$ cat config.mk
export PLATFORM = ihp-sg13g2
export DESIGN_NAME = perf_counter_dump_controller
export DESIGN_NICKNAME = d
export VERILOG_FILES = /design/src/rtl/perf_counter_dump_controller_pkg.sv /design/src/rtl/perf_counter_dump_controller_cell.sv /design/src/rtl/perf_counter_dump_controller.sv
export SDC_FILE = /design/constraint.sdc
export NUM_CORES = 1
export LEC_CHECK = 0
export BUFFER_PORTS_ARGS = -buffer_cell sg13g2_buf_1
export CAP_MARGIN = 20
export CORE_MARGIN = 20
export CORE_UTILIZATION = 35
export CTS_BUF_LIST = sg13g2_buf_8
export CTS_CLUSTER_SIZE = 4
export DETAILED_ROUTE_END_ITERATION = 10
export RECOVER_POWER = 25
export SLEW_MARGIN = 20
export SYNTH_ARGS = -nofsm -noshare
export SYNTH_HDL_FRONTEND = slang
export SYNTH_HIERARCHICAL = 1
export SYNTH_SLANG_ARGS = --single-unit
$ cat constraint.sdc
create_clock -name clk -period 2.1 [get_ports clk]
set_clock_uncertainty 0.2 [all_clocks]
set_input_delay 0.42 -clock clk [delete_from_list [all_inputs] [get_ports clk]]
set_output_delay 0.42 -clock clk [all_outputs]
set_load 0.05 [all_outputs]
$ cat src/rtl/perf_counter_dump_controller_pkg.sv
// Shared types and constants for the performance-counter dump path.
// Beat-count helpers let the top derive its serializer sizing from its own parameters.
package perf_counter_dump_controller_pkg;

  typedef enum logic [1:0] {
    PERF_DUMP_IDLE,
    PERF_DUMP_HEADER,
    PERF_DUMP_DATA
  } perf_dump_state_e;

  localparam logic [7:0] PERF_DUMP_MAGIC = 8'hA5;

  localparam int PERF_NUM_COUNTERS  = 7;
  localparam int PERF_COUNTER_WIDTH = 32;
  localparam int PERF_OUT_WIDTH     = 16;

  function automatic int perf_dump_beats(input int n, input int cw, input int ow);
    return (n * cw) / ow;
  endfunction

  // Never return zero so a single-beat configuration still has an index register.
  function automatic int perf_idx_width(input int beats);
    return (beats > 1) ? $clog2(beats) : 1;
  endfunction

  localparam int PERF_DUMP_BEATS =
    perf_dump_beats(PERF_NUM_COUNTERS, PERF_COUNTER_WIDTH, PERF_OUT_WIDTH);

  typedef logic [perf_idx_width(PERF_DUMP_BEATS)-1:0] perf_dump_beat_idx_t;

endpackage

$ cat src/rtl/perf_counter_dump_controller_cell.sv
// One saturating event counter; clear has priority over a same-cycle increment.
module perf_counter_cell #(
  parameter int WIDTH = 32
) (
  input  logic             clk,
  input  logic             rstN,
  input  logic             en,
  input  logic             inc,
  input  logic             clear,
  output logic [WIDTH-1:0] count
);

  always_ff @(posedge clk) begin
    if (!rstN) begin
      count <= '0;
    end else if (clear) begin
      count <= '0;
    end else if (en && inc && (count != '1)) begin
      count <= count + 1'b1;
    end
  end

endmodule

$ cat src/rtl/perf_counter_dump_controller.sv
// Live performance counters plus a snapshot that is streamed as a header beat
// followed by OUT_WIDTH-wide data beats over a valid/ready port.
//   state            | meaning
//   PERF_DUMP_IDLE   | no dump; dumpReq captures the snapshot
//   PERF_DUMP_HEADER | presenting {magic, counter count}
//   PERF_DUMP_DATA   | presenting snapshot word beat_idx
module perf_counter_dump_controller
  import perf_counter_dump_controller_pkg::*;
#(
  parameter int NUM_COUNTERS  = PERF_NUM_COUNTERS,
  parameter int COUNTER_WIDTH = PERF_COUNTER_WIDTH,
  parameter int OUT_WIDTH     = PERF_OUT_WIDTH
) (
  input  logic                                  clk,
  input  logic                                  rstN,
  input  logic                                  countEn,
  input  logic [NUM_COUNTERS-1:0]               eventInc,
  input  logic                                  clearReq,
  input  logic                                  dumpReq,
  output logic [OUT_WIDTH-1:0]                  dumpData,
  output logic                                  dumpValid,
  output logic                                  dumpLast,
  input  logic                                  dumpReady,
  output logic                                  busy,
  output logic [NUM_COUNTERS*COUNTER_WIDTH-1:0] liveCount
);

  localparam int BEATS = perf_dump_beats(NUM_COUNTERS, COUNTER_WIDTH, OUT_WIDTH);
  localparam int IDX_W = perf_idx_width(BEATS);
  localparam logic [IDX_W-1:0]     LAST_IDX    = IDX_W'(BEATS - 1);
  localparam logic [OUT_WIDTH-1:0] HEADER_WORD =
    {PERF_DUMP_MAGIC, (OUT_WIDTH-8)'(NUM_COUNTERS)};

  perf_dump_state_e               state, state_nxt;
  logic [IDX_W-1:0]               beat_idx;
  // Word 0 is counter 0's least-significant chunk, matching the beat order.
  logic [BEATS-1:0][OUT_WIDTH-1:0] snap;

  for (genvar i = 0; i < NUM_COUNTERS; i++) begin : g_cell
    perf_counter_cell #(.WIDTH(COUNTER_WIDTH)) u_cell (
      .clk   (clk),
      .rstN  (rstN),
      .en    (countEn),
      .inc   (eventInc[i]),
      .clear (clearReq),
      .count (liveCount[i*COUNTER_WIDTH +: COUNTER_WIDTH])
    );
  end

  always_ff @(posedge clk) begin
    if (!rstN) begin
      state    <= PERF_DUMP_IDLE;
      beat_idx <= '0;
      snap     <= '0;
    end else begin
      state <= state_nxt;
      if (state == PERF_DUMP_IDLE && dumpReq) begin
        snap <= liveCount;
      end
      if (state == PERF_DUMP_HEADER) begin
        beat_idx <= '0;
      end else if (state == PERF_DUMP_DATA && dumpReady) begin
        beat_idx <= beat_idx + 1'b1;
      end
    end
  end

  always_comb begin
    state_nxt = state;
    dumpValid = 1'b0;
    dumpLast  = 1'b0;
    dumpData  = '0;
    case (state)
      PERF_DUMP_IDLE: begin
        if (dumpReq) state_nxt = PERF_DUMP_HEADER;
      end
      PERF_DUMP_HEADER: begin
        dumpValid = 1'b1;
        dumpData  = HEADER_WORD;
        if (dumpReady) state_nxt = PERF_DUMP_DATA;
      end
      PERF_DUMP_DATA: begin
        dumpValid = 1'b1;
        dumpData  = snap[beat_idx];
        dumpLast  = (beat_idx == LAST_IDX);
        if (dumpReady && dumpLast) state_nxt = PERF_DUMP_IDLE;
      end
      default: state_nxt = PERF_DUMP_IDLE;
    endcase
  end

  assign busy = (state != PERF_DUMP_IDLE);

endmodule

==> impl_results.rst, run 1 <==
.. list-table::
   :header-rows: 1

   * - Metric
     - Value
   * - Status
     - finished with violations
   * - Failing checks
     - fanout limit, setup timing
   * - Busiest layer in global routing
     - Metal2
   * - Critical path fanouts, max
     - 6
   * - Worst skew pair latency
     - ~0.43 ns
   * - Vias per Instance
     - about 5.8
   * - Number of warning messages in the yosys log
     - 10
   * - Area of the core
     - between 100000 and 150000 µm²
   * - Global Route Metal4 Usage
     - 0.177%
   * - Cell types occupying the most area after synthesis
     - sg13g2_dfrbpq_1 47%, sg13g2_mux2_1 14%, sg13g2_and2_1 7.2%, sg13g2_mux4_1 3.5%, sg13g2_nor2_1 2.6%
   * - Weighted congestion reported at the end of routability-driven placement
     - ~0.55
   * - Hold Violations, Final
     - 0
   * - TritonRoute pass-1 iters
     - 5
   * - Synth area leader
     - sg13g2_dfrbpq_1
   * - Destination of the worst register-to-register timing path
     - g_cell[5].u_cell/count[17]
   * - Area added between synthesis and finish
     - 22.5%
   * - Count of standard-cell rows
     - between 90 and 100
   * - Switching power share of the total
     - roughly 16%
   * - Root buffer cell
     - sg13g2_buf_8
   * - Layout cell share with drive strength beyond 1
     - 11.1%
   * - Netlist Area Pre-Place
     - 47000 µm²
   * - Top-area cell type share of the netlist area
     - ~47%
   * - Height of the die
     - about 410 µm
   * - Residual overflow from global routing
     - 0
   * - Path type of the worst setup path
     - reg2out
   * - Vias in the first global route
     - 21.4k
   * - Initial core utilization
     - 35.4%
   * - Number of port buffers
     - 255
   * - Bufs on Longest Clock Path
     - 4
   * - Type of destination of the critical path
     - primary output
   * - #FFs+latches synth
     - about 450
   * - Global-route wire length before repair
     - 165 mm
   * - Stage delay of the slowest cell on the critical path
     - 0.25 ns
   * - Antenna violations before repair
     - 0
   * - Final net count
     - 3588
   * - Detail Placement HPWL
     - around 89 mm
   * - GR Layer Usage Metal3
     - between 10% and 20%
   * - Commonest register cell after synthesis
     - sg13g2_dfrbpq_1
   * - Horizontal extent of the die
     - 407 µm
   * - Leading cell type by number of instances after synthesis
     - sg13g2_dfrbpq_1
   * - Startpoint of the most critical hold path
     - g_cell[2].u_cell/count[14]
   * - Placed cell area
     - 52900 µm²
   * - Clock tree from TritonCTS
     - done
   * - Worst hold path depth
     - 2
   * - GR Layer Usage Metal2
     - 20.0%
   * - Number of tap instances
     - 0
   * - Slowest stage cell on the critical path
     - sg13g2_nand3_1
   * - Worst-Margin Slew
     - 0.450 ns
   * - Residual DRC
     - 0
   * - Post-route ant nets
     - 0
   * - Post-detailed-routing wire length
     - 113 mm
   * - Die area
     - roughly 170000 µm²
   * - CP Cell Sequence
     - buf_8 -> buf_8 -> mux4_1 -> or2_1 -> nand4_1 -> nand3_1 -> buf_8
   * - Number of CTS-inserted buffers
     - 163
   * - Crit path setup slack, layout
     - -0.185 ns
   * - Top cell by count, worst path
     - sg13g2_buf_8
   * - Sequential element share of the synthesized area
     - 47.3%
   * - Number of endpoints failing setup at the final stage
     - 16
   * - Top post-synthesis cells by count
     - 454 x sg13g2_dfrbpq_1, 374 x sg13g2_and2_1, 361 x sg13g2_mux2_1
   * - Number of cells on the worst reg-to-reg path
     - 6
   * - Worst slew margin relative to its limit
     - about 82%
   * - Level count of the clock H-tree
     - 5
   * - Launching point of the worst reg2reg path
     - g_cell[5].u_cell/count[0]
   * - Static Leak
     - 5030 nW
   * - All-layer global routing usage
     - approximately 8.8%
   * - Largest net degree at the start of global routing
     - 17
   * - Reported net switching power
     - 3.54 mW
   * - Setup repair after global routing missed its margin
     - true
   * - Worst endpoint required time
     - 1.48 ns
   * - Internal
     - between 15 and 20 mW
   * - Total count of max-transition violations in the final report
     - 0
   * - Cell area after layout
     - 57600 µm²
   * - Worst hold slack across all endpoints
     - 0.124 ns
   * - Overall via count from detail_route
     - between 20k and 25k
   * - Max capacitance violation total
     - 0
   * - Min Tclk post-route
     - 2.28 ns
   * - Gate count after technology mapping
     - 2513
   * - Combinational cell fraction of total power
     - 3.6%
   * - Crit path launch type
     - register
   * - Sinks on Clock Net
     - 454
   * - Post-route clock period utilization
     - 109%
   * - Reg power frac
     - between 50% and 60%
   * - Post-synth cell types
     - 36
   * - Worst Hold Path EP
     - g_cell[2].u_cell/count[14]
   * - Ports
     - 256
   * - Critical path data arrival time
     - 1.66 ns
   * - Mean routed wirelength per cell
     - 31.5 µm
   * - F_max
     - 438 MHz
   * - Initial DRC count
     - 962
   * - Power density relative to cell area
     - between 300 and 400 nW/µm²
   * - Worst VDD drop
     - 5.78 mV
   * - Max-fanout violation count
     - 1
   * - Class of the tightest hold or removal check
     - reg2reg
   * - Mean instance size in the synthesized netlist
     - 18.7 µm²
   * - Worst reg2reg setup slack
     - 0.14 ns
   * - Clock-pin slew reported for the worst setup and hold paths after clock tree synthesis
     - around 0.030 ns
   * - Diode count
     - 0
   * - Fraction of power consumed by the clock network
     - between 40% and 50%
-- area by class of cell --
| cell class | instances | area, µm² |
|---|---|---|
| inverters | 81 | 446 |
| flip-flops and latches | 454 | 22200 |
| repair buffers | 598 | 5390 |
| tie cells | 454 | 3290 |
| multi-input cells | 1823 | 22100 |
| clock buffers | 177 | 4170 |
| fillers | 7891 | 75300 |
| clock inverters | 1 | 7.26 |
-- worst max-delay path, delay by kind of cell (launching register included) --
family	cells	cell delay [ns]
flops	1	0.22
mux	1	0.21
buf+inv	3	0.35
simple gates	3	0.45
-- layout by cell type (no fill, tap or decap), types with 21 or more instances in the layout --
| cell | Yosys | routed |
|---|---|---|
| sg13g2_buf_1 | 65 | 513 |
| sg13g2_tiehi | 8 | 454 |
| sg13g2_dfrbpq_1 | 454 | 450 |
| sg13g2_and2_1 | 374 | 372 |
| sg13g2_mux2_1 | 361 | 361 |
| sg13g2_buf_8 | 25 | 219 |
| sg13g2_nor2_1 | 167 | 162 |
| sg13g2_a21oi_1 | 133 | 124 |
| sg13g2_nand4_1 | 98 | 98 |
| sg13g2_nand3_1 | 95 | 95 |
| sg13g2_o21ai_1 | 90 | 90 |
| sg13g2_nor3_1 | 86 | 90 |
| sg13g2_inv_1 | 81 | 80 |
| sg13g2_nand2_1 | 52 | 51 |
| sg13g2_nor3_2 | 49 | 45 |
| sg13g2_mux4_1 | 43 | 43 |
| sg13g2_nand2b_1 | 35 | 34 |
| sg13g2_buf_2 | 20 | 31 |
| sg13g2_or3_1 | 28 | 29 |
| sg13g2_nor2b_1 | 39 | 28 |
| sg13g2_or3_2 | 28 | 27 |
| sg13g2_or2_1 | 21 | 21 |
| sg13g2_and3_1 | 22 | 21 |
-- per-stage QoR --
step                      std cells  utilization (%)  TNS (ns)  total power, mW  worst slack [ns]
after floorplan                2959                -         0             12.5             0.276
after global placement         3396             39.8         0             12.6            0.0758
after detailed placement       3396             39.8         0             12.6            0.0603
after CTS                      3584             43.3     -2.69             21.8            -0.221
after global routing           3588             43.4     -5.04             22.4            -0.348
final                          3588             43.4     -1.73             21.8            -0.185
-- metal layers --
metal	vias to the layer above	wire (µm)
Metal3	368	54100
Metal5	-	0
Metal2	9422	56200
Metal1	11000	-
Metal4	0	2540
-- power groups by stage --
stage | sequential [mW] | combinational [mW] | clock [mW]
floorplan | 11.8 | 0.687 | 0
global placement | 11.8 | 0.769 | 0
detailed placement | 11.8 | 0.772 | 0
finish | 11.7 | 0.777 | 9.25
CTS | 11.7 | 0.787 | 9.30
global route | 11.7 | 0.848 | 9.77
-- what timing repair did --
action,4_1_cts,5_1_grt
setup endpoints to repair,18,18
gates cloned,0,0
resized for setup,71,26
setup buffers,11,7
pin swaps,16,9
hold buffers,0,0
-- how the worst max path moves through the flow --
stage | from | slack [ns] | depth (start not counted) | to
after global placement | beat_idx[1] | 0.08 | 8 | dumpData[5]
after global routing | beat_idx[2] | -0.35 | 7 | dumpData[8]
after CTS | beat_idx[2] | -0.22 | 7 | dumpData[13]
after detailed placement | beat_idx[1] | 0.06 | 8 | dumpData[5]
after floorplan | beat_idx[1] | 0.28 | 6 | dumpData[15]
final | beat_idx[2] | -0.18 | 7 | dumpData[13]
-- sequential cells by signal, summed over array words and instances, names as in the netlist --
register,cells
g_cell.u_cell/count,224
snap,224
beat_idx,4
state,2
-- cells by family (layout without fill, tap and decap cells) --
family / count (synthesis) / count (layout) / synth area share, %
compound gates: 244 / 244 / 4.84
buf+inv: 228 / 857 / 5.84
flops: 454 / 454 / 47.3
mux: 404 / 404 / 17.4
other cells: 8 / 454 / 0.123
simple gates: 1175 / 1175 / 24.5
No activity file was read; power rests on OpenSTA's default activity.
==> run 2, diff against run 1 <==
- REMOVE_ABC_BUFFERS: unset -> 1
==> run 2 against run 1 <==
The run still ends with fanout limit, setup timing unresolved. Critical path type unchanged. Via count increased by 0.84%. Combinational power increased by 5.3%. Cell area increased by 0.71%. Wire length increased by 1.4%. Largest power group unchanged. Highest routed layer is now Metal5.
==> impl_results.rst, run 2 (synthesized netlist as in run 1, its figures left out) <==
.. list-table::
   :header-rows: 1

   * - Metric
     - Value
   * - Type of destination of the critical path
     - primary output
   * - Root buffer cell
     - sg13g2_buf_8
   * - Number of tap instances
     - 0 (unchanged)
   * - Stage delay of the slowest cell on the critical path
     - 0.29 ns (+0.04 ns)
   * - Commonest non-fill, non-tap cells in the layout
     - 522 x sg13g2_buf_1, 454 x sg13g2_tiehi, 451 x sg13g2_dfrbpq_1, 372 x sg13g2_and2_1, 361 x sg13g2_mux2_1
   * - Count of standard-cell rows
     - 96 (unchanged)
   * - Path type of the worst setup path
     - reg2out
   * - Startpoint of the most critical hold path
     - g_cell[6].u_cell/count[27]
   * - Final net count
     - 3617 (+0.81%)
   * - Cell area after layout
     - 58000 µm² (+0.71%)
   * - Failing checks
     - fanout limit, setup timing
   * - Top cell by count, worst path
     - sg13g2_buf_8
   * - Worst hold slack across all endpoints
     - 0.118 ns (-0.00611 ns)
   * - Worst endpoint required time
     - 1.48 ns (about the same)
   * - Placed cell area
     - 53100 µm² (+0.45%)
   * - Most common cell after layout, fill and taps aside
     - sg13g2_buf_1
   * - All-layer global routing usage
     - 8.88% (+0.11 points)
   * - Number of endpoints failing setup at the final stage
     - 16 (unchanged)
   * - Setup crit start
     - beat_idx[0]
   * - Status
     - finished with violations
   * - Residual overflow from global routing
     - 0 (unchanged)
   * - Worst skew pair latency
     - 0.43 ns (about the same)
   * - Slowest stage cell on the critical path
     - sg13g2_o21ai_1
   * - Post-route ant nets
     - 0 (unchanged)
   * - Largest net degree at the start of global routing
     - 17 (unchanged)
   * - Class of the tightest hold or removal check
     - reg2reg
   * - Sinks on Clock Net
     - 454 (unchanged)
   * - Critical path data arrival time
     - 1.76 ns (+0.10 ns)
   * - Post-detailed-routing wire length
     - 114 mm (+1.4%)
   * - Die area
     - 165000 µm² (unchanged)
   * - Overall power of the completed layout
     - 21.8 mW (+0.20%)
   * - TritonRoute pass-1 iters
     - 5 (unchanged)
   * - Registers with the most flip-flops
     - g_cell.u_cell/count: 224 flops, snap: 224 flops, beat_idx: 4 flops
   * - Layout cell share with drive strength beyond 1
     - 11.5% (+0.38 points)
   * - Mean routed wirelength per cell
     - 31.6 µm (+0.58%)
   * - Total count of max-transition violations in the final report
     - 0 (unchanged)
   * - Launching point of the worst reg2reg path
     - g_cell[1].u_cell/count[3]
   * - Antenna violations before repair
     - 0 (unchanged)
   * - Hold Violations, Final
     - 0 (unchanged)
   * - Number of hold buffers added after cts
     - 0 (unchanged)
   * - Number of cells in the design after placement
     - 3425 (+0.85%)
   * - Worst-Margin Slew
     - 0.404 ns (-0.0456 ns)
   * - Number of port buffers
     - 255 (unchanged)
   * - Clock-pin slew reported for the worst setup and hold paths after clock tree synthesis
     - 0.03 ns (about the same)
   * - Setup repair after global routing missed its margin
     - true
   * - Area of the core
     - 133000 µm² (unchanged)
   * - Detail Placement HPWL
     - 90.5 mm (+1.8%)
   * - Fin cells
     - 3617 (+0.81%)
   * - Critical path fanouts, max
     - 5 (-1)
   * - CP Cell Sequence
     - buf_8 -> buf_8 -> mux4_1 -> o21ai_1 -> a221oi_1 -> buf_8
   * - Vias in the first global route
     - 21.5k (+0.59%)
   * - Number of CTS-inserted buffers
     - 163 (unchanged)
   * - Ports
     - 256 (unchanged)
   * - Power density relative to cell area
     - 376 nW/µm² (-0.51%)
   * - Bufs on Longest Clock Path
     - 4 (unchanged)
   * - Residual DRC
     - 0 (unchanged)
   * - Dpl ws
     - 0.0553 ns (-0.00500 ns)
   * - Max-fanout violation count
     - 1 (unchanged)
   * - Min Tclk post-route
     - 2.38 ns (+0.0932 ns)
   * - Weighted congestion reported at the end of routability-driven placement
     - 0.534 (-2.5%)
   * - Horizontal extent of the die
     - 407 µm (unchanged)
   * - Setup Total Neg Slack
     - -2.44 ns (-0.711 ns)
   * - Final core utilization
     - 43.7% (+0.31 points)
   * - F_max
     - 421 MHz (-3.9%)
   * - Diode count
     - 0 (unchanged)
   * - Worst VDD drop
     - 27.9 mV (+380%)
   * - Crit path setup slack, layout
     - -0.278 ns (-0.0932 ns)
   * - Overall via count from detail_route
     - 21.0k (+0.84%)
   * - Global-route wire length before repair
     - 167 mm (+0.80%)
   * - Post-route clock period utilization
     - 113% (+4.4 points)
   * - Initial DRC count
     - 1011 (+5.1%)
   * - Initial core utilization
     - 35.4% (unchanged)
   * - Level count of the clock H-tree
     - 5 (unchanged)
   * - Area added between synthesis and finish
     - 23.4%
   * - Static Leak
     - 5000 nW (-0.58%)
   * - Height of the die
     - 407 µm (unchanged)
   * - Vias per Instance
     - 5.80 (about the same)
   * - Worst slew margin relative to its limit
     - 83.9% (+1.8 points)
   * - Crit path launch type
     - register
   * - Clock tree from TritonCTS
     - done
   * - Max capacitance violation total
     - 0 (unchanged)
run 2: report_power, final:
part           internal, mW  switching, mW  total, mW
combinational         0.352          0.465      0.818
sequential             11.7        0.00519       11.7
clock                  6.17           3.08       9.25
total                  18.3           3.55       21.8
run 2: path summary, 6_finish.rpt:
path	end	slack, ns	depth (start not counted)
min	g_cell[6].u_cell/count[27]	0.12	2
max reg2reg	g_cell[1].u_cell/count[1]	0.22	6
min reg2reg	g_cell[6].u_cell/count[27]	0.12	2
max	dumpData[15]	-0.28	6
run 2: final cells by class:
type / count / area, µm²
flip-flops and latches: 454 / 22200
fillers: 7912 / 74900
inverters: 81 / 441
clock inverters: 1 / 7.26
clock buffers: 177 / 4170
multi-input cells: 1823 / 22100
tie cells: 454 / 3290
repair buffers: 627 / 5800
run 2: critical path: cells and delay by family (launching register included):
kind | cells | cell delay, ns
compound gates | 2 | 0.56
buf+inv | 3 | 0.31
mux | 1 | 0.26
flops | 1 | 0.19
run 2: what timing repair did:
item / 4_1_cts / 5_1_grt
resized for setup: 80 / 18
setup buffers: 10 / 5
endpoints found under the setup margin: 17 / 18
pin swaps: 26 / 20
run 2: metal layers:
layer   routed length, µm  GRT usage (%)
Metal3              51800           14.6
Metal5                291         0.0779
Metal2              59500           21.3
Metal4               2790          0.190
